`src/rtl/go_game_ctrl_if.sv`:
```
// Signal bundle between the Go game controller and its environment
// (move source, peer link, external board updater).
interface go_game_ctrl_if #(
    parameter int BOARD_N = 9,
    parameter int CNT_W   = 9
);
    localparam int BW = 2 * BOARD_N * BOARD_N;

    logic             move_avail;
    logic [7:0]       move;
    logic             my_color;
    logic             upd_start;
    logic [7:0]       upd_move;
    logic [BW-1:0]    upd_next_board;
    logic             upd_valid;
    logic             upd_invalid;
    logic [BW-1:0]    board_bus;
    logic [BW-1:0]    ko_board;
    logic             turn;
    logic             tx_ready;
    logic             invalid_move;
    logic             busy;
    logic             game_over;
    logic             resigned;
    logic             loser;
    logic [CNT_W-1:0] move_count;

    // Environment side: supplies moves and updater verdicts
    modport master (
        output move_avail, move, my_color, upd_next_board, upd_valid, upd_invalid,
        input  upd_start, upd_move, board_bus, ko_board, turn, tx_ready,
        input  invalid_move, busy, game_over, resigned, loser, move_count
    );

    // Controller side
    modport slave (
        input  move_avail, move, my_color, upd_next_board, upd_valid, upd_invalid,
        output upd_start, upd_move, board_bus, ko_board, turn, tx_ready,
        output invalid_move, busy, game_over, resigned, loser, move_count
    );
endinterface

```
`src/rtl/go_game_ctrl.sv`:
```
// Go game controller: sequences one move at a time through the external board
// updater, commits board/ko snapshots, alternates turn and detects end of game.
module go_game_ctrl #(
    parameter int BOARD_N     = 9,
    parameter int UPD_TIMEOUT = 1023,
    parameter int CNT_W       = 9
) (
    input  logic          clk_in,
    input  logic          rst_in_n,
    go_game_ctrl_if.slave gif
);
    localparam int BW = 2 * BOARD_N * BOARD_N;
    localparam int TW = (UPD_TIMEOUT < 2) ? 1 : $clog2(UPD_TIMEOUT + 1);

    localparam logic [7:0]    MV_PASS   = 8'hFF;
    localparam logic [7:0]    MV_RESIGN = 8'hFE;
    localparam logic [3:0]    EDGE_N    = 4'(BOARD_N);
    localparam logic [TW-1:0] TMO       = TW'(UPD_TIMEOUT);

    typedef enum logic [2:0] {
        S_IDLE     = 3'd0,
        S_WAIT_UPD = 3'd1,
        S_COMMIT   = 3'd2,
        S_SEND     = 3'd3,
        S_OVER     = 3'd4
    } state_t;

    state_t           state_q,     state_d;
    logic [7:0]       move_q,      move_d;
    logic [TW-1:0]    timer_q,     timer_d;
    logic [1:0]       pass_cnt_q,  pass_cnt_d;
    logic [BW-1:0]    next_brd_q,  next_brd_d;
    logic [BW-1:0]    board_q,     board_d;
    logic [BW-1:0]    ko_q,        ko_d;
    logic             turn_q,      turn_d;
    logic             upd_start_q, upd_start_d;
    logic             tx_ready_q,  tx_ready_d;
    logic             invalid_q,   invalid_d;
    logic             busy_q,      busy_d;
    logic             over_q,      over_d;
    logic             resigned_q,  resigned_d;
    logic             loser_q,     loser_d;
    logic [CNT_W-1:0] count_q,     count_d;

    logic in_range_s;
    assign in_range_s = (gif.move[7:4] < EDGE_N) && (gif.move[3:0] < EDGE_N);

    // Next-state and output computation for the move sequencer
    always_comb begin
        state_d     = state_q;
        move_d      = move_q;
        timer_d     = timer_q;
        pass_cnt_d  = pass_cnt_q;
        next_brd_d  = next_brd_q;
        board_d     = board_q;
        ko_d        = ko_q;
        turn_d      = turn_q;
        upd_start_d = 1'b0;
        tx_ready_d  = 1'b0;
        invalid_d   = 1'b0;
        over_d      = over_q;
        resigned_d  = resigned_q;
        loser_d     = loser_q;
        count_d     = count_q;

        case (state_q)
            S_IDLE: begin
                if (gif.move_avail) begin
                    move_d = gif.move;
                    if (gif.move == MV_RESIGN) begin
                        over_d     = 1'b1;
                        resigned_d = 1'b1;
                        loser_d    = turn_q;
                        state_d    = S_OVER;
                    end else if (gif.move == MV_PASS) begin
                        pass_cnt_d = (pass_cnt_q == 2'd2) ? 2'd2 : pass_cnt_q + 2'd1;
                        ko_d       = '0;
                        state_d    = S_SEND;
                    end else if (!in_range_s) begin
                        invalid_d = 1'b1;
                        state_d   = S_IDLE;
                    end else begin
                        upd_start_d = 1'b1;
                        timer_d     = '0;
                        state_d     = S_WAIT_UPD;
                    end
                end else begin
                    state_d = S_IDLE;
                end
            end
            // A rejection (explicit or by timeout) takes priority over a valid verdict
            S_WAIT_UPD: begin
                if (gif.upd_invalid || (timer_q == TMO)) begin
                    invalid_d = 1'b1;
                    state_d   = S_IDLE;
                end else if (gif.upd_valid) begin
                    next_brd_d = gif.upd_next_board;
                    state_d    = S_COMMIT;
                end else begin
                    timer_d = timer_q + TW'(1);
                end
            end
            S_COMMIT: begin
                ko_d       = board_q;
                board_d    = next_brd_q;
                pass_cnt_d = 2'd0;
                state_d    = S_SEND;
            end
            S_SEND: begin
                tx_ready_d = (turn_q == gif.my_color);
                turn_d     = ~turn_q;
                count_d    = (count_q == {CNT_W{1'b1}}) ? count_q : count_q + CNT_W'(1);
                if (pass_cnt_q == 2'd2) begin
                    over_d  = 1'b1;
                    state_d = S_OVER;
                end else begin
                    state_d = S_IDLE;
                end
            end
            S_OVER: begin
                state_d = S_OVER;
            end
            default: begin
                state_d = S_IDLE;
            end
        endcase

        busy_d = (state_d != S_IDLE);
    end

    // State and output registers
    always_ff @(posedge clk_in or negedge rst_in_n) begin
        if (!rst_in_n) begin
            state_q     <= S_IDLE;
            move_q      <= 8'h00;
            timer_q     <= '0;
            pass_cnt_q  <= 2'd0;
            next_brd_q  <= '0;
            board_q     <= '0;
            ko_q        <= '0;
            turn_q      <= 1'b0;
            upd_start_q <= 1'b0;
            tx_ready_q  <= 1'b0;
            invalid_q   <= 1'b0;
            busy_q      <= 1'b0;
            over_q      <= 1'b0;
            resigned_q  <= 1'b0;
            loser_q     <= 1'b0;
            count_q     <= '0;
        end else begin
            state_q     <= state_d;
            move_q      <= move_d;
            timer_q     <= timer_d;
            pass_cnt_q  <= pass_cnt_d;
            next_brd_q  <= next_brd_d;
            board_q     <= board_d;
            ko_q        <= ko_d;
            turn_q      <= turn_d;
            upd_start_q <= upd_start_d;
            tx_ready_q  <= tx_ready_d;
            invalid_q   <= invalid_d;
            busy_q      <= busy_d;
            over_q      <= over_d;
            resigned_q  <= resigned_d;
            loser_q     <= loser_d;
            count_q     <= count_d;
        end
    end

    assign gif.upd_start    = upd_start_q;
    assign gif.upd_move     = move_q;
    assign gif.board_bus    = board_q;
    assign gif.ko_board     = ko_q;
    assign gif.turn         = turn_q;
    assign gif.tx_ready     = tx_ready_q;
    assign gif.invalid_move = invalid_q;
    assign gif.busy         = busy_q;
    assign gif.game_over    = over_q;
    assign gif.resigned     = resigned_q;
    assign gif.loser        = loser_q;
    assign gif.move_count   = count_q;
endmodule

```
`src/flat_wrapper.sv`:
```
// flat-port wrapper written by rule: the top's interface ports become plain ports
module go_game_ctrl_flat 
#(
    parameter int BOARD_N     = 9,
    parameter int UPD_TIMEOUT = 1023,
    parameter int CNT_W       = 9
)
  (clk_in, rst_in_n, gif_move_avail, gif_move, gif_my_color, gif_upd_next_board, gif_upd_valid, gif_upd_invalid, gif_upd_start, gif_upd_move, gif_board_bus, gif_ko_board, gif_turn, gif_tx_ready, gif_invalid_move, gif_busy, gif_game_over, gif_resigned, gif_loser, gif_move_count);
  go_game_ctrl_if #(.BOARD_N(BOARD_N), .CNT_W(CNT_W)) gif_i ();
  input  logic clk_in;
  input  logic rst_in_n;
  input wire logic [$bits(gif_i.move_avail)-1:0] gif_move_avail;
  input wire logic [$bits(gif_i.move)-1:0] gif_move;
  input wire logic [$bits(gif_i.my_color)-1:0] gif_my_color;
  input wire logic [$bits(gif_i.upd_next_board)-1:0] gif_upd_next_board;
  input wire logic [$bits(gif_i.upd_valid)-1:0] gif_upd_valid;
  input wire logic [$bits(gif_i.upd_invalid)-1:0] gif_upd_invalid;
  output wire logic [$bits(gif_i.upd_start)-1:0] gif_upd_start;
  output wire logic [$bits(gif_i.upd_move)-1:0] gif_upd_move;
  output wire logic [$bits(gif_i.board_bus)-1:0] gif_board_bus;
  output wire logic [$bits(gif_i.ko_board)-1:0] gif_ko_board;
  output wire logic [$bits(gif_i.turn)-1:0] gif_turn;
  output wire logic [$bits(gif_i.tx_ready)-1:0] gif_tx_ready;
  output wire logic [$bits(gif_i.invalid_move)-1:0] gif_invalid_move;
  output wire logic [$bits(gif_i.busy)-1:0] gif_busy;
  output wire logic [$bits(gif_i.game_over)-1:0] gif_game_over;
  output wire logic [$bits(gif_i.resigned)-1:0] gif_resigned;
  output wire logic [$bits(gif_i.loser)-1:0] gif_loser;
  output wire logic [$bits(gif_i.move_count)-1:0] gif_move_count;
  assign gif_i.move_avail = gif_move_avail;
  assign gif_i.move = gif_move;
  assign gif_i.my_color = gif_my_color;
  assign gif_i.upd_next_board = gif_upd_next_board;
  assign gif_i.upd_valid = gif_upd_valid;
  assign gif_i.upd_invalid = gif_upd_invalid;
  assign gif_upd_start = gif_i.upd_start;
  assign gif_upd_move = gif_i.upd_move;
  assign gif_board_bus = gif_i.board_bus;
  assign gif_ko_board = gif_i.ko_board;
  assign gif_turn = gif_i.turn;
  assign gif_tx_ready = gif_i.tx_ready;
  assign gif_invalid_move = gif_i.invalid_move;
  assign gif_busy = gif_i.busy;
  assign gif_game_over = gif_i.game_over;
  assign gif_resigned = gif_i.resigned;
  assign gif_loser = gif_i.loser;
  assign gif_move_count = gif_i.move_count;
  go_game_ctrl #(.BOARD_N(BOARD_N), .UPD_TIMEOUT(UPD_TIMEOUT), .CNT_W(CNT_W)) u_core (.clk_in(clk_in), .rst_in_n(rst_in_n), .gif(gif_i));
endmodule
```
`config.mk`:
```
export PLATFORM = asap7
export DESIGN_NAME = go_game_ctrl_flat
export DESIGN_NICKNAME = d
export VERILOG_FILES = /design/src/rtl/go_game_ctrl_if.sv /design/src/rtl/go_game_ctrl.sv /design/src/flat_wrapper.sv
export SDC_FILE = /design/constraint.sdc
export NUM_CORES = 1
export LEC_CHECK = 0
export BUFFER_PORTS_ARGS = -buffer_cell BUFx4_ASAP7_75t_R
export CAP_MARGIN = 20
export CORE_AREA = 1.2 1.2 23.4 34.6
export CORNER = TC
export CTS_BUF_LIST = BUFx4_ASAP7_75t_R
export CTS_CLUSTER_SIZE = 30
export DETAILED_ROUTE_END_ITERATION = 10
export DIE_AREA = 0 0 24.6 35.8
export PLACE_DENSITY_LB_ADDON = 0.3
export SETUP_SLACK_MARGIN = 50.0
export SLEW_MARGIN = 20
export SYNTH_ARGS = -nofsm -noshare
export SYNTH_HDL_FRONTEND = slang
export SYNTH_SLANG_ARGS = --single-unit
```
`constraint.sdc`:
```
# times in ps, capacitances in fF
create_clock -name clk_in -period 320 [get_ports clk_in]
set_input_delay 48 -clock clk_in [delete_from_list [all_inputs] [get_ports clk_in]]
set_output_delay 48 -clock clk_in [all_outputs]
set_load 1 [all_outputs]
```
Word-level counts from Yosys, hierarchy flattened
Index checks and enable logic that the tools add are counted.
{"block": "op_classes", "addsub": 3, "magnitude_cmp": 2, "n_eq_ne": 19, "n_mux": 40, "n_bitwise": 3, "n_reduce_logical": 14}
{"op": "$mux W162", "n": 3}
{"op": "$pmux W162 S2", "n": 1}
{"op": "$mux W10", "n": 6}
{"op": "$pmux W10 S2", "n": 1}
{"op": "$mux W3", "n": 6}
{"op": "$eq A8 B8 Y1 const B", "n": 2}
{"op": "$mux W1", "n": 15}
{"op": "$pmux W3 S5", "n": 1}
{"op": "$add A10 B1 Y10 const B", "n": 1}
{"op": "$eq A10 B10 Y1 const B", "n": 1}
{"op": "$ne A2 B2 Y1 const B", "n": 5}
{"op": "$add A9 B1 Y9 const B", "n": 1}
{"op": "$eq A9 B9 Y1 const B", "n": 1}
{"op": "$lt A4 B4 Y1 const B", "n": 2}
{"op": "$mux W2", "n": 4}
{"op": "$ne A2 B1 Y1 const B", "n": 4}
{"op": "$reduce_and A4 Y1", "n": 2}
{"op": "$reduce_and A7 Y1", "n": 1}
{"op": "$eq A3 B2 Y1 const B", "n": 2}
{"op": "$reduce_and A3 Y1", "n": 2}
{"op": "$reduce_bool A2 Y1", "n": 3}
{"op": "$pmux W1 S2", "n": 2}
{"op": "$pmux W2 S2", "n": 1}
{"op": "$reduce_and A2 Y1", "n": 2}
{"op": "10 further kinds", "n": 12}
{"block": "word_totals", "reg_bits": 526, "inputBits": 176, "output_inout_bits": 349, "elab_cells": 97}

Longest topological paths before layout
Gate-level depths: netlist of the first run.
{"block": "logic_depth", "ltp_word": 8, "depth_mapped": 8, "ltp_nobuf": 5}

Least setup slack after synthesis of the first run
OpenSTA, ideal clock, no wires.
{"block": "synth_timing", "path_kind": "register to register", "startpoint": "reg u_core.timer_q[3]", "endpoint": "reg u_core.next_brd_q[101]", "setup_ps": 19.0, "t_arrival_ps": 278.4, "required_ps": 301.0, "setup_slack_ps": 22.6, "path_stages_with_launch": 9, "path_buffers": 3, "period_less_slack_ps": 297.4, "cell_sequence": "DFFASRHQNx1 -> OR5x1 -> OA31x2 -> AND3x1 -> BUFx4f -> BUFx6f -> BUFx6f -> NOR2x1 -> AO21x1"}
{"block": "synth_via", "elab_chain_cells": 4}
{"element": "start, declared", "line": "go_game_ctrl.sv:30", "rtl": "logic [TW-1:0] timer_q, timer_d;"}
{"element": "start signal, assigned", "line": "go_game_ctrl.sv:153", "rtl": "timer_q <= timer_d;"}
{"element": "$eq A10 B10 Y1", "line": "go_game_ctrl.sv:93", "rtl": "if (gif.upd_invalid || (timer_q == TMO)) begin"}
{"element": "$logic_or A1 B1 Y1", "line": "go_game_ctrl.sv:93"}
{"element": "$not A1 Y1 (no line)"}
{"element": "$reduce_and A3 Y1 (no line)"}
{"element": "end signal, assigned", "line": "go_game_ctrl.sv:155", "rtl": "next_brd_q <= next_brd_d;"}
{"element": "end, declared", "line": "go_game_ctrl.sv:32", "rtl": "logic [BW-1:0] next_brd_q, next_brd_d;"}
Every way passes these cells.
A chain may end at the register's enable or synchronous reset.

Worst setup path after layout of the first run
{"block": "layout_timing", "startpoint": "reg u_core.state_q[0]", "endpoint": "reg u_core.board_q[46], in the netlist u_core.gif.board_bus[46]"}
{"block": "layout_via", "elab_chain_cells": 1}
{"element": "start, declared", "line": "go_game_ctrl.sv:28", "rtl": "state_t state_q, state_d;"}
{"element": "start signal, assigned", "line": "go_game_ctrl.sv:151", "rtl": "state_q <= state_d;"}
{"element": "$eq A3 B2 Y1", "line": "go_game_ctrl.sv:66", "rtl": "case (state_q)"}
{"element": "end signal, assigned", "line": "go_game_ctrl.sv:156", "rtl": "board_q <= board_d;"}
{"element": "end, declared", "line": "go_game_ctrl.sv:33", "rtl": "logic [BW-1:0] board_q, board_d;"}
Every way passes these cells.

==> Flow_metrics.wiki, run 1 <==
{| class="wikitable"
! Metric !! Value
|-
| Worst reg-to-reg setup slack || 9 ps
|-
| Avg Cell Area, Syn || 0.165 µm²
|-
| Post-route standard cell area excluding fillers || 481 µm²
|-
| Average wire per standard cell || 2.34 µm
|-
| Leftover overflow at the end of global routing || 0
|-
| Combinational group share of total power || 0.445
|-
| CTS tree || built
|-
| Diode count || 0
|-
| Final-stage net count || 3,866
|-
| Static Leak || 372 nW
|-
| Maximum clock frequency || 3220 MHz
|-
| Worst-path clk slew || 19 ps
|-
| Final count of negative-setup-slack endpoints || 0
|-
| Cell area reported after detailed placement || 405 µm²
|-
| Main synth FF type || DFFASRHQNx1_ASAP7_75t_R
|-
| Fraction of final layout cells sized beyond drive strength 1 || 0.437
|-
| Largest clock skew in the final design || 10.2 ps
|-
| Largest net degree at the start of global routing || 101
|-
| Post-synthesis register bit count || 526
|-
| Number of vias after detailed routing || 26,300
|-
| Max Buffers Root-to-Sink || 3
|-
| RR Startpoint || u_core.state_q[0]
|-
| Number of cells on the worst reg-to-reg path || 8
|-
| Count of different cell masters after synthesis || 31
|-
| PortBufs || 524
|-
| Overall routing resource usage || 0.117
|-
| Cell depth of the worst min-delay path || 5
|-
| Deepest level of the CTS H-tree || 3
|-
| End of the worst register-to-register path || u_core.gif.board_bus[46]
|-
| Clock Power Share || 0.138
|-
| Area growth from synthesis to layout || 49.9%
|-
| Cell types with the largest area share after synthesis || DFFASRHQNx1_ASAP7_75t_R, OAI22x1_ASAP7_75t_R, OA21x2_ASAP7_75t_R, INVx1_ASAP7_75t_R, AO21x1_ASAP7_75t_R
|-
| Total Die Area || 881 µm²
|-
| Yosys warns || 1
|-
| CP Class || reg -> reg
|-
| Hold Path Class || in -> reg
|-
| Biggest area consumer among synthesized cells || DFFASRHQNx1_ASAP7_75t_R
|-
| Net load switching power || 3.37 mW
|-
| Fraction of power consumed by sequential logic || 0.418
|-
| Critical path launch point type || flip-flop
|-
| Slack of the critical path || 9.32 ps
|-
| Measured slew at the worst slew-check pin || 177 ps
|-
| Residual antenna-violating net count after detailed routing || 0
|-
| Global-route wire length before repair || 13,300 µm
|-
| Detailed-route wire length || 9320 µm
|-
| Worst setup slack before clock tree synthesis || -11.4 ps
|-
| First-iteration detailed-routing DRC count || 556
|-
| Total clock buffers created by CTS || 85
|-
| Cell area after synthesis || 321 µm²
|-
| CTS root buffer || BUFx4_ASAP7_75t_R
|-
| Pwr/cell area || 20,700 nW/µm²
|-
| Most instantiated library cell after synthesis || DFFASRHQNx1_ASAP7_75t_R
|-
| Sequential element share of the synthesized area || 0.622
|-
| Cell count after synthesis || 1,949
|-
| Outcome || finished, final reports clean
|-
| Residual DRC || 0
|-
| Post-route fraction of the period consumed by the critical path || 0.971
|-
| Net Sw Frac || 0.339
|-
| Post-synth top cells || DFFASRHQNx1_ASAP7_75t_R, INVx1_ASAP7_75t_R, AO21x1_ASAP7_75t_R
|-
| Data required time at the worst endpoint || 409 ps
|-
| GPL Wtd Cong || 0.578
|-
| Cell row count || 123
|-
| Clock insertion delay at the later pin of the skew report || 110 ps
|-
| Number of search-and-repair iterations in the first detailed-routing pass || 4
|-
| Max-slew violation count || 0
|-
| Width of the die || 24.6 µm
|-
| Endpoints failing hold || 0
|-
| Area of the core region || 735 µm²
|-
| Setup repair after global routing missed its margin || yes
|-
| Minimum clock period after layout || 311 ps
|-
| Via density per instance || 6.59
|-
| HPWL after DPL || 5870 µm
|-
| Element type at the critical path end || flip-flop
|-
| Filler cell count || 3,119
|-
| I/O pins || 525
|-
| Terminating pin of the worst hold path || u_core.next_brd_q[28]
|-
| Crit path DAT || 399 ps
|-
| Number of global-route vias before repair || 23,900
|-
| Pint || 6.58 mW
|-
| Maximum fanout encountered on the critical timing path || 26
|-
| Async set-or-reset flop fraction in the synthesized netlist || 1.00
|-
| Worst-case headroom to the max-slew limit || 0.447
|-
| Number of max-capacitance violations reported || 0
|-
| Hold Startpoint || gif_upd_next_board[28]
|-
| Clock tree sinks || 526
|-
| Maximum vdd ir drop || 0.00917 V
|-
| Share of the synthesized area in the top cell type || 0.622
|-
| Initial standard-cell utilization of the core || 0.436
|-
| Die boundary height || 35.8 µm
|}
==> how the worst max path moves through the flow <==
stage | to | slack (ps) | startpoint
detailed placement | u_core.next_brd_q[22] | -11 | u_core.timer_q[2]
global placement | u_core.next_brd_q[22] | -3 | u_core.timer_q[2]
global route | u_core.next_brd_q[36] | 6 | u_core.timer_q[4]
CTS | u_core.next_brd_q[142] | 18 | u_core.timer_q[3]
finish | u_core.gif.board_bus[46] | 9 | u_core.state_q[0]
floorplan | u_core.next_brd_q[101] | 28 | u_core.timer_q[2]
==> state kept, by name (all words and copies together) (netlist names) <==
signal / count
u_core.gif.ko_board: 162
u_core.gif.turn: 1
u_core.gif.board_bus: 162
u_core.pass_cnt_q: 2
u_core.next_brd_q: 162
u_core.gif.upd_start: 1
u_core.gif.move_count: 9
u_core.gif.invalid_move: 1
u_core.gif.tx_ready: 1
u_core.gif.game_over: 1
u_core.gif.busy: 1
u_core.timer_q: 10
u_core.gif.loser: 1
u_core.gif.resigned: 1
u_core.state_q: 3
u_core.gif.upd_move: 8
==> power by group through the flow <==
stage	clock [mW]	sequential (mW)	combinational [mW]
detailed placement	0	4.16	3.83
CTS	1.38	4.11	4.00
finish	1.37	4.16	4.43
floorplan	0	4.05	2.34
global placement	0	4.14	3.79
global route	1.45	4.21	4.61
==> worst max-delay path, cell delays in order (launching register included) <==
cell and delay [ps]:
DFFASRHQNx1_ASAP7_75t_R 78, BUFx3_ASAP7_75t_R 32, AND3x4_ASAP7_75t_R 28, BUFx4f_ASAP7_75t_R 22
BUFx12f_ASAP7_75t_R 23, BUFx3_ASAP7_75t_R 22, BUFx6f_ASAP7_75t_R 25, NAND2x1_ASAP7_75t_R 20
OA21x2_ASAP7_75t_R 23
==> cells by family (layout without fill, tap and decap cells) <==
logic type,after synthesis,count (layout),share of synthesized area
and+or+nand+nor,401,401,0.111
AOI/OAI and AO/OA,531,532,0.185
buffers and inverters,484,1751,0.0800
other,1,526,0.000136
DFF,526,526,0.622
xor gates and xnor gates,6,6,0.00300
==> cells in the final DEF, fill, tap and decap left out, drive strengths merged, types with 15 or more instances in the layout <==
master / count
BUF: 1359
DFFASRHQN: 526
TIEHI: 526
INV: 392
AO21: 182
NAND2: 169
OA21: 167
NOR2: 167
OAI22: 162
OR3: 15
AND2: 15
AND3: 15
==> per-stage QoR <==
stage | power (mW) | hold WS (ps) | cells | utilization | setup TNS, ps
after detailed placement | 7.99 | 56.4 | 3214 | 0.551 | -87.1
after global placement | 7.93 | 55.9 | 3214 | 0.551 | -14.5
final | 9.95 | 15.8 | 3988 | 0.654 | 0
after floorplan | 6.39 | 26.8 | 2474 | - | 0
after global routing | 10.3 | 3.00 | 3988 | 0.654 | 0
after CTS | 9.49 | 1.05 | 3880 | 0.626 | 0
==> area by class of cell <==
class	count	area (µm²)	share of cell area
flip-flops and latches	526	199	0.415
clock buffers	120	12.2	0.0255
repair buffers	1239	123	0.255
inverters	373	16.4	0.0341
multi-input cells	939	99.0	0.206
well taps	246	7.17	0.0149
clock inverters	19	1.14	0.00237
tie cells	526	23.0	0.0478
==> per-layer routing <==
layer / wire, µm / global-route usage
M7: 0 / 0
M6: 1 / 0
M5: 373 / 0.0323
M4: 1270 / 0.0429
M3: 4780 / 0.244
M2: 2890 / 0.254
==> repair_timing <==
| action | CTS | global route |
|---|---|---|
| hold buffers | 512 | 2 |
| pin swaps | 3 | 22 |
| endpoints found under the hold margin | 274 | 3 |
| endpoints found under the setup margin | 780 | 836 |
| setup buffers | 5 | 68 |
| gates cloned | 10 | 38 |
Note: power is estimated with default switching activity, not from simulation.
==> run 2, diff against run 1 <==
--- a/config.mk
+++ b/config.mk
@@ -5,7 +5,7 @@
 export SDC_FILE = /design/constraint.sdc
 export NUM_CORES = 1
 export LEC_CHECK = 0
-export BUFFER_PORTS_ARGS = -buffer_cell BUFx4_ASAP7_75t_R
+export BUFFER_PORTS_ARGS = -buffer_cell BUFx2_ASAP7_75t_R
 export CAP_MARGIN = 20
 export CORE_AREA = 1.2 1.2 23.4 34.6
 export CORNER = TC
==> run 2 against run 1 <==
- setup slack improved by 3.4 ps
- worst hold slack got worse by 4.6 ps
- register-to-register slack improved by 3 ps
- via count fell by 0.76%
- combinational power fell by 14%
- cell count rose by 0.70%
- first-iteration DRC count fell by 12%
- core utilization fell by 2.7 points
- non-clock buffer count rose by 16
- maximum frequency rose by 1.1%
==> Flow_metrics.wiki, run 2 (synthesis gave the netlist of run 1 again) <==
{| class="wikitable"
! Metric !! Value
|-
| Critical Path Start || u_core.timer_q[1]
|-
| Cell area reported after detailed placement || 390 µm² (-3.7%)
|-
| Slack of the critical path || 12.7 ps (+3.43 ps)
|-
| Residual DRC || 0 (unchanged)
|-
| Total clock buffers created by CTS || 86 (+1.2%)
|-
| Data required time at the worst endpoint || 406 ps (-3 ps)
|-
| Leftover overflow at the end of global routing || 0 (unchanged)
|-
| Width of the die || 24.6 µm (unchanged)
|-
| Final count of negative-setup-slack endpoints || 0 (unchanged)
|-
| Final-stage net count || 3,882 (+0.41%)
|-
| Setup TNS || 0 ps (unchanged)
|-
| Detailed-route wire length || 8930 µm (-4.2%)
|-
| Number of vias after detailed routing || 26,100 (-0.76%)
|-
| Minimum clock period after layout || 307 ps (-3.43 ps)
|-
| Pwr/cell area || 20,300 nW/µm² (-1.8%)
|-
| Grt M4 use || 0.0378 (-0.00508)
|-
| Element type at the critical path end || flip-flop
|-
| Setup repair after global routing missed its margin || yes
|-
| CP Class || reg -> reg
|-
| M3 Usage GRT || 0.240 (-0.00390)
|-
| Number of cells on the critical path || 7 (-1)
|-
| Endpoints failing hold || 0 (unchanged)
|-
| Post-route fraction of the period consumed by the critical path || 0.960 (-0.0107)
|-
| Hold Path Class || in -> reg
|-
| Number of cells on the worst reg-to-reg path || 7 (-1)
|-
| HPWL after DPL || 5840 µm (-0.38%)
|-
| Post-route standard cell area excluding fillers || 461 µm² (-4.1%)
|-
| Maximum single-stage delay on the critical path || 65 ps (-14 ps)
|-
| Die boundary height || 35.8 µm (unchanged)
|-
| CTS root buffer || BUFx4_ASAP7_75t_R
|-
| Largest clock skew in the final design || 9.23 ps (-0.987 ps)
|-
| Global routing's busiest layer || M2
|-
| Max-slew violation count || 0 (unchanged)
|-
| I/O pins || 525 (unchanged)
|-
| Clock tree sinks || 526 (unchanged)
|-
| Number of search-and-repair iterations in the first detailed-routing pass || 4 (unchanged)
|-
| Worst-case headroom to the max-slew limit || 0.484 (+0.0369)
|-
| CP top delay family || simple AND/OR/NAND/NOR gates
|-
| Total Die Area || 881 µm² (unchanged)
|-
| M2 Resource Use GR || 0.253 (-0.000479)
|-
| Worst setup slack before clock tree synthesis || 3.45 ps (+14.9 ps)
|-
| Number of global-route vias before repair || 23,900 (+0.092%)
|-
| PortBufs || 524 (unchanged)
|-
| RR Startpoint || u_core.timer_q[1]
|-
| Cell row count || 123 (unchanged)
|-
| Maximum fanout encountered on the critical timing path || 14 (-46%)
|-
| Leading cell types in the layout, fill and taps excluded || BUFx2_ASAP7_75t_R, DFFASRHQNx1_ASAP7_75t_R, TIEHIx1_ASAP7_75t_R
|-
| Deepest level of the CTS H-tree || 3 (unchanged)
|-
| Initial standard-cell utilization of the core || 0.436 (unchanged)
|-
| Clock insertion delay at the later pin of the skew report || 109 ps (about the same)
|-
| GPL Wtd Cong || 0.566 (-2.1%)
|-
| Average wire per standard cell || 2.22 µm (-4.9%)
|-
| Crit path DAT || 393 ps (-6 ps)
|-
| Area of the core region || 735 µm² (unchanged)
|-
| Maximum clock frequency || 3250 MHz (+1.1%)
|-
| Max Buffers Root-to-Sink || 3 (unchanged)
|-
| Worst-path clk slew || 20 ps (about the same)
|-
| Critical path buffer and inverter count || 2 (-3)
|-
| End of the worst register-to-register path || u_core.next_brd_q[50]
|-
| Worst setup path endpoint || u_core.next_brd_q[50]
|-
| Overall routing resource usage || 0.114 (-0.00229)
|-
| Maximum vdd ir drop || 0.00853 V (-7.0%)
|-
| Measured slew at the worst slew-check pin || 165 ps (-11.8 ps)
|-
| Largest net degree at the start of global routing || 74 (-27%)
|-
| Worst reg-to-reg setup slack || 13 ps (+3 ps)
|-
| Post-route non-filler standard cell count || 4,016 (+0.70%)
|-
| Tot Pwr || 9.37 mW (-5.8%)
|-
| Static Leak || 329 nW (-11%)
|-
| CTS tree || built
|-
| Via density per instance || 6.50 (-1.5%)
|-
| Diode count || 0 (unchanged)
|-
| Most common cell after layout, fill and taps aside || BUFx2_ASAP7_75t_R
|-
| Area growth from synthesis to layout || 43.8%
|-
| Standard cell with the maximum stage delay on the critical path || DFFASRHQNx1_ASAP7_75t_R
|-
| Number of max-capacitance violations reported || 0 (unchanged)
|-
| CP Cell Sequence || OR5x1, OA31x2, AND3x4, BUFx12f, BUFx6f, NOR2x1, AO21x1
|-
| First-iteration detailed-routing DRC count || 489 (-12%)
|-
| Global-route wire length before repair || 13,000 µm (-1.9%)
|-
| Critical path launch point type || flip-flop
|-
| Cell total after placement || 3,219 (+0.16%)
|-
| Residual antenna-violating net count after detailed routing || 0 (unchanged)
|-
| Outcome || finished, final reports clean
|-
| Fraction of final layout cells sized beyond drive strength 1 || 0.434 (-0.00272)
|}
-- run 2: how the worst min path moves through the flow --
stage | startpoint | slack (ps) | endpoint | depth (start not counted)
finish | gif_upd_next_board[52] | 11 | u_core.next_brd_q[52] | 5
CTS | gif_upd_next_board[42] | 0.1 | u_core.next_brd_q[42] | 5
detailed placement | rst_in_n | 55 | u_core.gif.ko_board[87] | 1
global placement | rst_in_n | 55 | u_core.gif.ko_board[85] | 1
floorplan | rst_in_n | 27 | u_core.gif.board_bus[0] | 0
global route | gif_upd_next_board[32] | -0.5 | u_core.next_brd_q[32] | 5
-- run 2: timing repair --
action / CTS / global route
gates resized for setup: 43 / 101
setup endpoints to repair: 682 / 831
setup buffers: 8 / 36
pin swaps: 3 / 16
hold endpoints to repair: 359 / 61
cloned: 14 / 19
hold buffers: 514 / 54
-- run 2: metrics by stage --
step	hold WS, ps	utilization
2_1_floorplan	26.8	-
3_3_place_gp	54.7	0.530
3_5_place_dp	55.3	0.530
4_1_cts	0.127	0.608
5_1_grt	-0.470	0.627
6_report	11.2	0.627
-- run 2: layout make-up --
cell class                 instances  area (µm²)
multi-input combinational        938        97.5
timing repair buffer            1255         103
tap                              246        7.17
tie                              526        23.0
fill                            3203         274
clock inverter                    29        1.75
clock buffer                     123        12.6
sequential                       526         199
inverter                         373        16.3
-- run 2: routing by layer --
layer  vias up  wire (µm)
M1        9173          -
M2       14300       2780
M3        2286       4510
M4         367       1290
M5           3        347
M6           0          9
M7           -          0
-- run 2: worst register-to-register path: cells and delay by family (launching register included) --
family | cells | stage delay, ps
AND/OR/NAND/NOR | 3 | 105
buffers and inverters | 2 | 67
flip-flops | 1 | 65
AO/OA/AOI/OAI | 2 | 48
-- run 2: report_power, final --
| part | internal (mW) | leakage [nW] | switching (mW) |
|---|---|---|---|
| sequential | 3.33 | 93.3 | 0.816 |
| clock | 0.702 | 16.3 | 0.714 |
| combinational | 2.02 | 219 | 1.79 |
==> run 3, diff against run 2 <==
==> constraint.sdc (replaced) <==
# times in ps, capacitances in fF
create_clock -name clk_in -period 320 [get_ports clk_in]
set_input_delay 64 -clock clk_in [delete_from_list [all_inputs] [get_ports clk_in]]
set_output_delay 64 -clock clk_in [all_outputs]
set_load 1 [all_outputs]
==> run 3 against run 2 <==
- die area is the same
- global-route usage grew 1.0 points
- sequential power shrank 1%
- clock skew grew 0.21 ps
- power grew 25%
- design area grew 14%
- maximum frequency shrank 1.4%
- sequential share of layout area shrank 5.5 points
- cell count grew 12%
- via count grew 14%
- critical endpoint is now u_core.next_brd_q[152]
- largest cell class unchanged
==> Flow_metrics.wiki, run 3 (synthesis gave the netlist of run 1 again) <==
{| class="wikitable"
! Metric !! Value
|-
| Outcome || finished, final reports clean
|-
| Final hold slack || 10.5 ps (-0.703 ps)
|-
| Number of search-and-repair iterations in the first detailed-routing pass || 4 (unchanged)
|-
| Overall routing resource usage || 0.125 (+0.0105)
|-
| Most common cell type on the critical path || BUFx12f_ASAP7_75t_R
|-
| Maximum clock frequency || 3210 MHz (-1.4%)
|-
| Data required time at the worst endpoint || 408 ps (+2 ps)
|-
| Clock tree sinks || 526 (unchanged)
|-
| CTS root buffer || BUFx4_ASAP7_75t_R
|-
| CTS tree || built
|-
| Crit path DAT || 400 ps (+6 ps)
|-
| Minimum clock period after layout || 312 ps (+4.47 ps)
|-
| Setup repair after global routing missed its margin || yes
|-
| Residual DRC || 0 (unchanged)
|-
| Tot Pwr || 11.7 mW (+25%)
|-
| Number of max-capacitance violations reported || 0 (unchanged)
|-
| Number of global-route vias before repair || 26,000 (+8.7%)
|-
| Fraction of final layout cells sized beyond drive strength 1 || 0.520 (+0.0856)
|-
| Cell row count || 123 (unchanged)
|-
| Post-route non-filler standard cell count || 4,493 (+12%)
|-
| Total Die Area || 881 µm² (unchanged)
|-
| CP Cell Sequence || OR5x1, OA31x2, AND3x4, BUFx3, BUFx12f, BUFx12f, NOR2x1, AO21x1
|-
| Hold Path Class || in -> reg
|-
| Net Sw Frac || 0.339 (-0.0155)
|-
| Number of vias after detailed routing || 29,900 (+14%)
|-
| Area of the core region || 735 µm² (unchanged)
|-
| Maximum fanout encountered on the critical timing path || 9 (-5)
|-
| Post-route fraction of the period consumed by the critical path || 0.974 (+0.0140)
|-
| Combinational group share of total power || 0.530 (+0.124)
|-
| Endpoints failing hold || 0 (unchanged)
|-
| Pint || 7.73 mW (+28%)
|-
| Largest clock skew in the final design || 9.44 ps (+0.212 ps)
|-
| Post-route standard cell area excluding fillers || 528 µm² (+14%)
|-
| Max Buffers Root-to-Sink || 3 (unchanged)
|-
| Die boundary height || 35.8 µm (unchanged)
|-
| Worst-path clk slew || 19 ps (about the same)
|-
| Initial standard-cell utilization of the core || 0.436 (unchanged)
|-
| Detailed-route wire length || 11,000 µm (+23%)
|-
| Area growth from synthesis to layout || 64.6%
|-
| Leading cell types in the layout, fill and taps excluded || BUFx3_ASAP7_75t_R, BUFx2_ASAP7_75t_R, DFFASRHQNx1_ASAP7_75t_R, TIEHIx1_ASAP7_75t_R, INVx1_ASAP7_75t_R
|-
| Static Leak || 444 nW (+35%)
|-
| GPL Wtd Cong || 0.564 (-0.30%)
|-
| Worst-case headroom to the max-slew limit || 0.549 (+0.0645)
|-
| Via density per instance || 6.65 (+2.3%)
|-
| Diode count || 0 (unchanged)
|-
| PortBufs || 524 (unchanged)
|-
| Cell total after placement || 3,220 (+0.031%)
|-
| Average wire per standard cell || 2.45 µm (+10%)
|-
| Most common cell after layout, fill and taps aside || BUFx3_ASAP7_75t_R
|-
| I/O pins || 525 (unchanged)
|-
| Element type at the critical path end || flip-flop
|-
| Deepest level of the CTS H-tree || 3 (unchanged)
|-
| Standard cell with the maximum stage delay on the critical path || DFFASRHQNx1_ASAP7_75t_R
|-
| Fraction of power consumed by sequential logic || 0.350 (-0.093)
|-
| Filler cell count || 2,584 (-19%)
|-
| Width of the die || 24.6 µm (unchanged)
|-
| Pwr/cell area || 22,200 nW/µm² (+9.0%)
|-
| Cell area reported after detailed placement || 390 µm² (about the same)
|-
| Total clock buffers created by CTS || 86 (unchanged)
|-
| Net load switching power || 3.96 mW (+19%)
|-
| Critical path launch point type || flip-flop
|-
| Maximum vdd ir drop || 0.00979 V (+15%)
|-
| Leftover overflow at the end of global routing || 0 (unchanged)
|-
| Largest net degree at the start of global routing || 71 (-4.1%)
|-
| Global-route wire length before repair || 14,100 µm (+8.5%)
|-
| Final-stage net count || 4,372 (+13%)
|-
| HPWL after DPL || 5900 µm (+0.98%)
|-
| Measured slew at the worst slew-check pin || 144 ps (-20.6 ps)
|-
| Maximum single-stage delay on the critical path || 63 ps (-2 ps)
|-
| Clock insertion delay at the later pin of the skew report || 111 ps (+2 ps)
|-
| Residual antenna-violating net count after detailed routing || 0 (unchanged)
|-
| CP Class || reg -> reg
|-
| First-iteration detailed-routing DRC count || 610 (+25%)
|-
| Max-slew violation count || 0 (unchanged)
|-
| Setup TNS || 0 ps (unchanged)
|-
| Clock Power Share || 0.120 (-0.031)
|-
| Final count of negative-setup-slack endpoints || 0 (unchanged)
|}
-- run 3: cell types whose count changed in the layout (fill, tap and decap cells not counted), sizes merged --
cell	before	now
BUF	1378	1866
INV	402	391
-- run 3: layout make-up --
type / instances / area, µm² / share of cell area
Multi-Input combinational cell: 938 / 101 / 0.192
Clock buffer: 121 / 12.3 / 0.0234
Clock inverter: 18 / 1.18 / 0.00224
Timing Repair Buffer: 1745 / 167 / 0.316
Inverter: 373 / 16.8 / 0.0319
Tie cell: 526 / 23.0 / 0.0436
Sequential cell: 526 / 199 / 0.378
Tap cell: 246 / 7.17 / 0.0136
-- run 3: timing repair --
| item | in CTS | in global routing |
|---|---|---|
| endpoints found under the setup margin | 781 | 802 |
| pin swaps | 16 | 90 |
| setup buffers | 397 | 195 |
| cloned | 23 | 50 |
| resized for setup | 495 | 314 |
| hold buffers | 401 | 68 |
| endpoints found under the hold margin | 203 | 75 |
-- run 3: path summary, 6_finish.rpt --
kind	startpoint	slack [ps]	cells after the start	end
min	gif_upd_next_board[8]	10	4	u_core.next_brd_q[8]
min reg2reg	u_core.gif.board_bus[41]	56	1	u_core.gif.ko_board[41]
max reg2reg	u_core.timer_q[4]	8	8	u_core.next_brd_q[152]
min in group asynchronous	rst_in_n	16	4	u_core.gif.ko_board[97]
max in group asynchronous	rst_in_n	228	4	u_core.next_brd_q[131]
max	u_core.timer_q[4]	8	8	u_core.next_brd_q[152]
-- run 3: layer usage --
metal,wire length (µm),track usage,vias to the layer above
M1,-,-,10100
M3,5760,0.267,3200
M6,4,0,4
M7,7,0,-
M5,431,0.0346,6
M4,1760,0.0430,438
M2,3030,0.268,16100
-- run 3: critical path: cells and delay by family, from the launching register on --
kind,cells,cell delay (ps)
flops,1,63
simple gates,3,102
compound gates,2,51
buf+inv,3,66
-- run 3: per-stage QoR --
stage / setup slack (ps) / util
after global routing: 3.98 / 0.718
after global placement: 15.9 / 0.530
after floorplan: 28.1 / -
after CTS: 23.4 / 0.656
final: 8.27 / 0.718
after detailed placement: 10.2 / 0.530
-- run 3: power by group through the flow --
stage / clock [mW] / combinational (mW) / sequential (mW)
floorplan: 0 / 2.34 / 4.05
global placement: 0 / 3.38 / 4.14
detailed placement: 0 / 3.42 / 4.16
CTS: 1.39 / 5.05 / 3.99
global route: 1.47 / 6.39 / 4.13
finish: 1.40 / 6.20 / 4.09
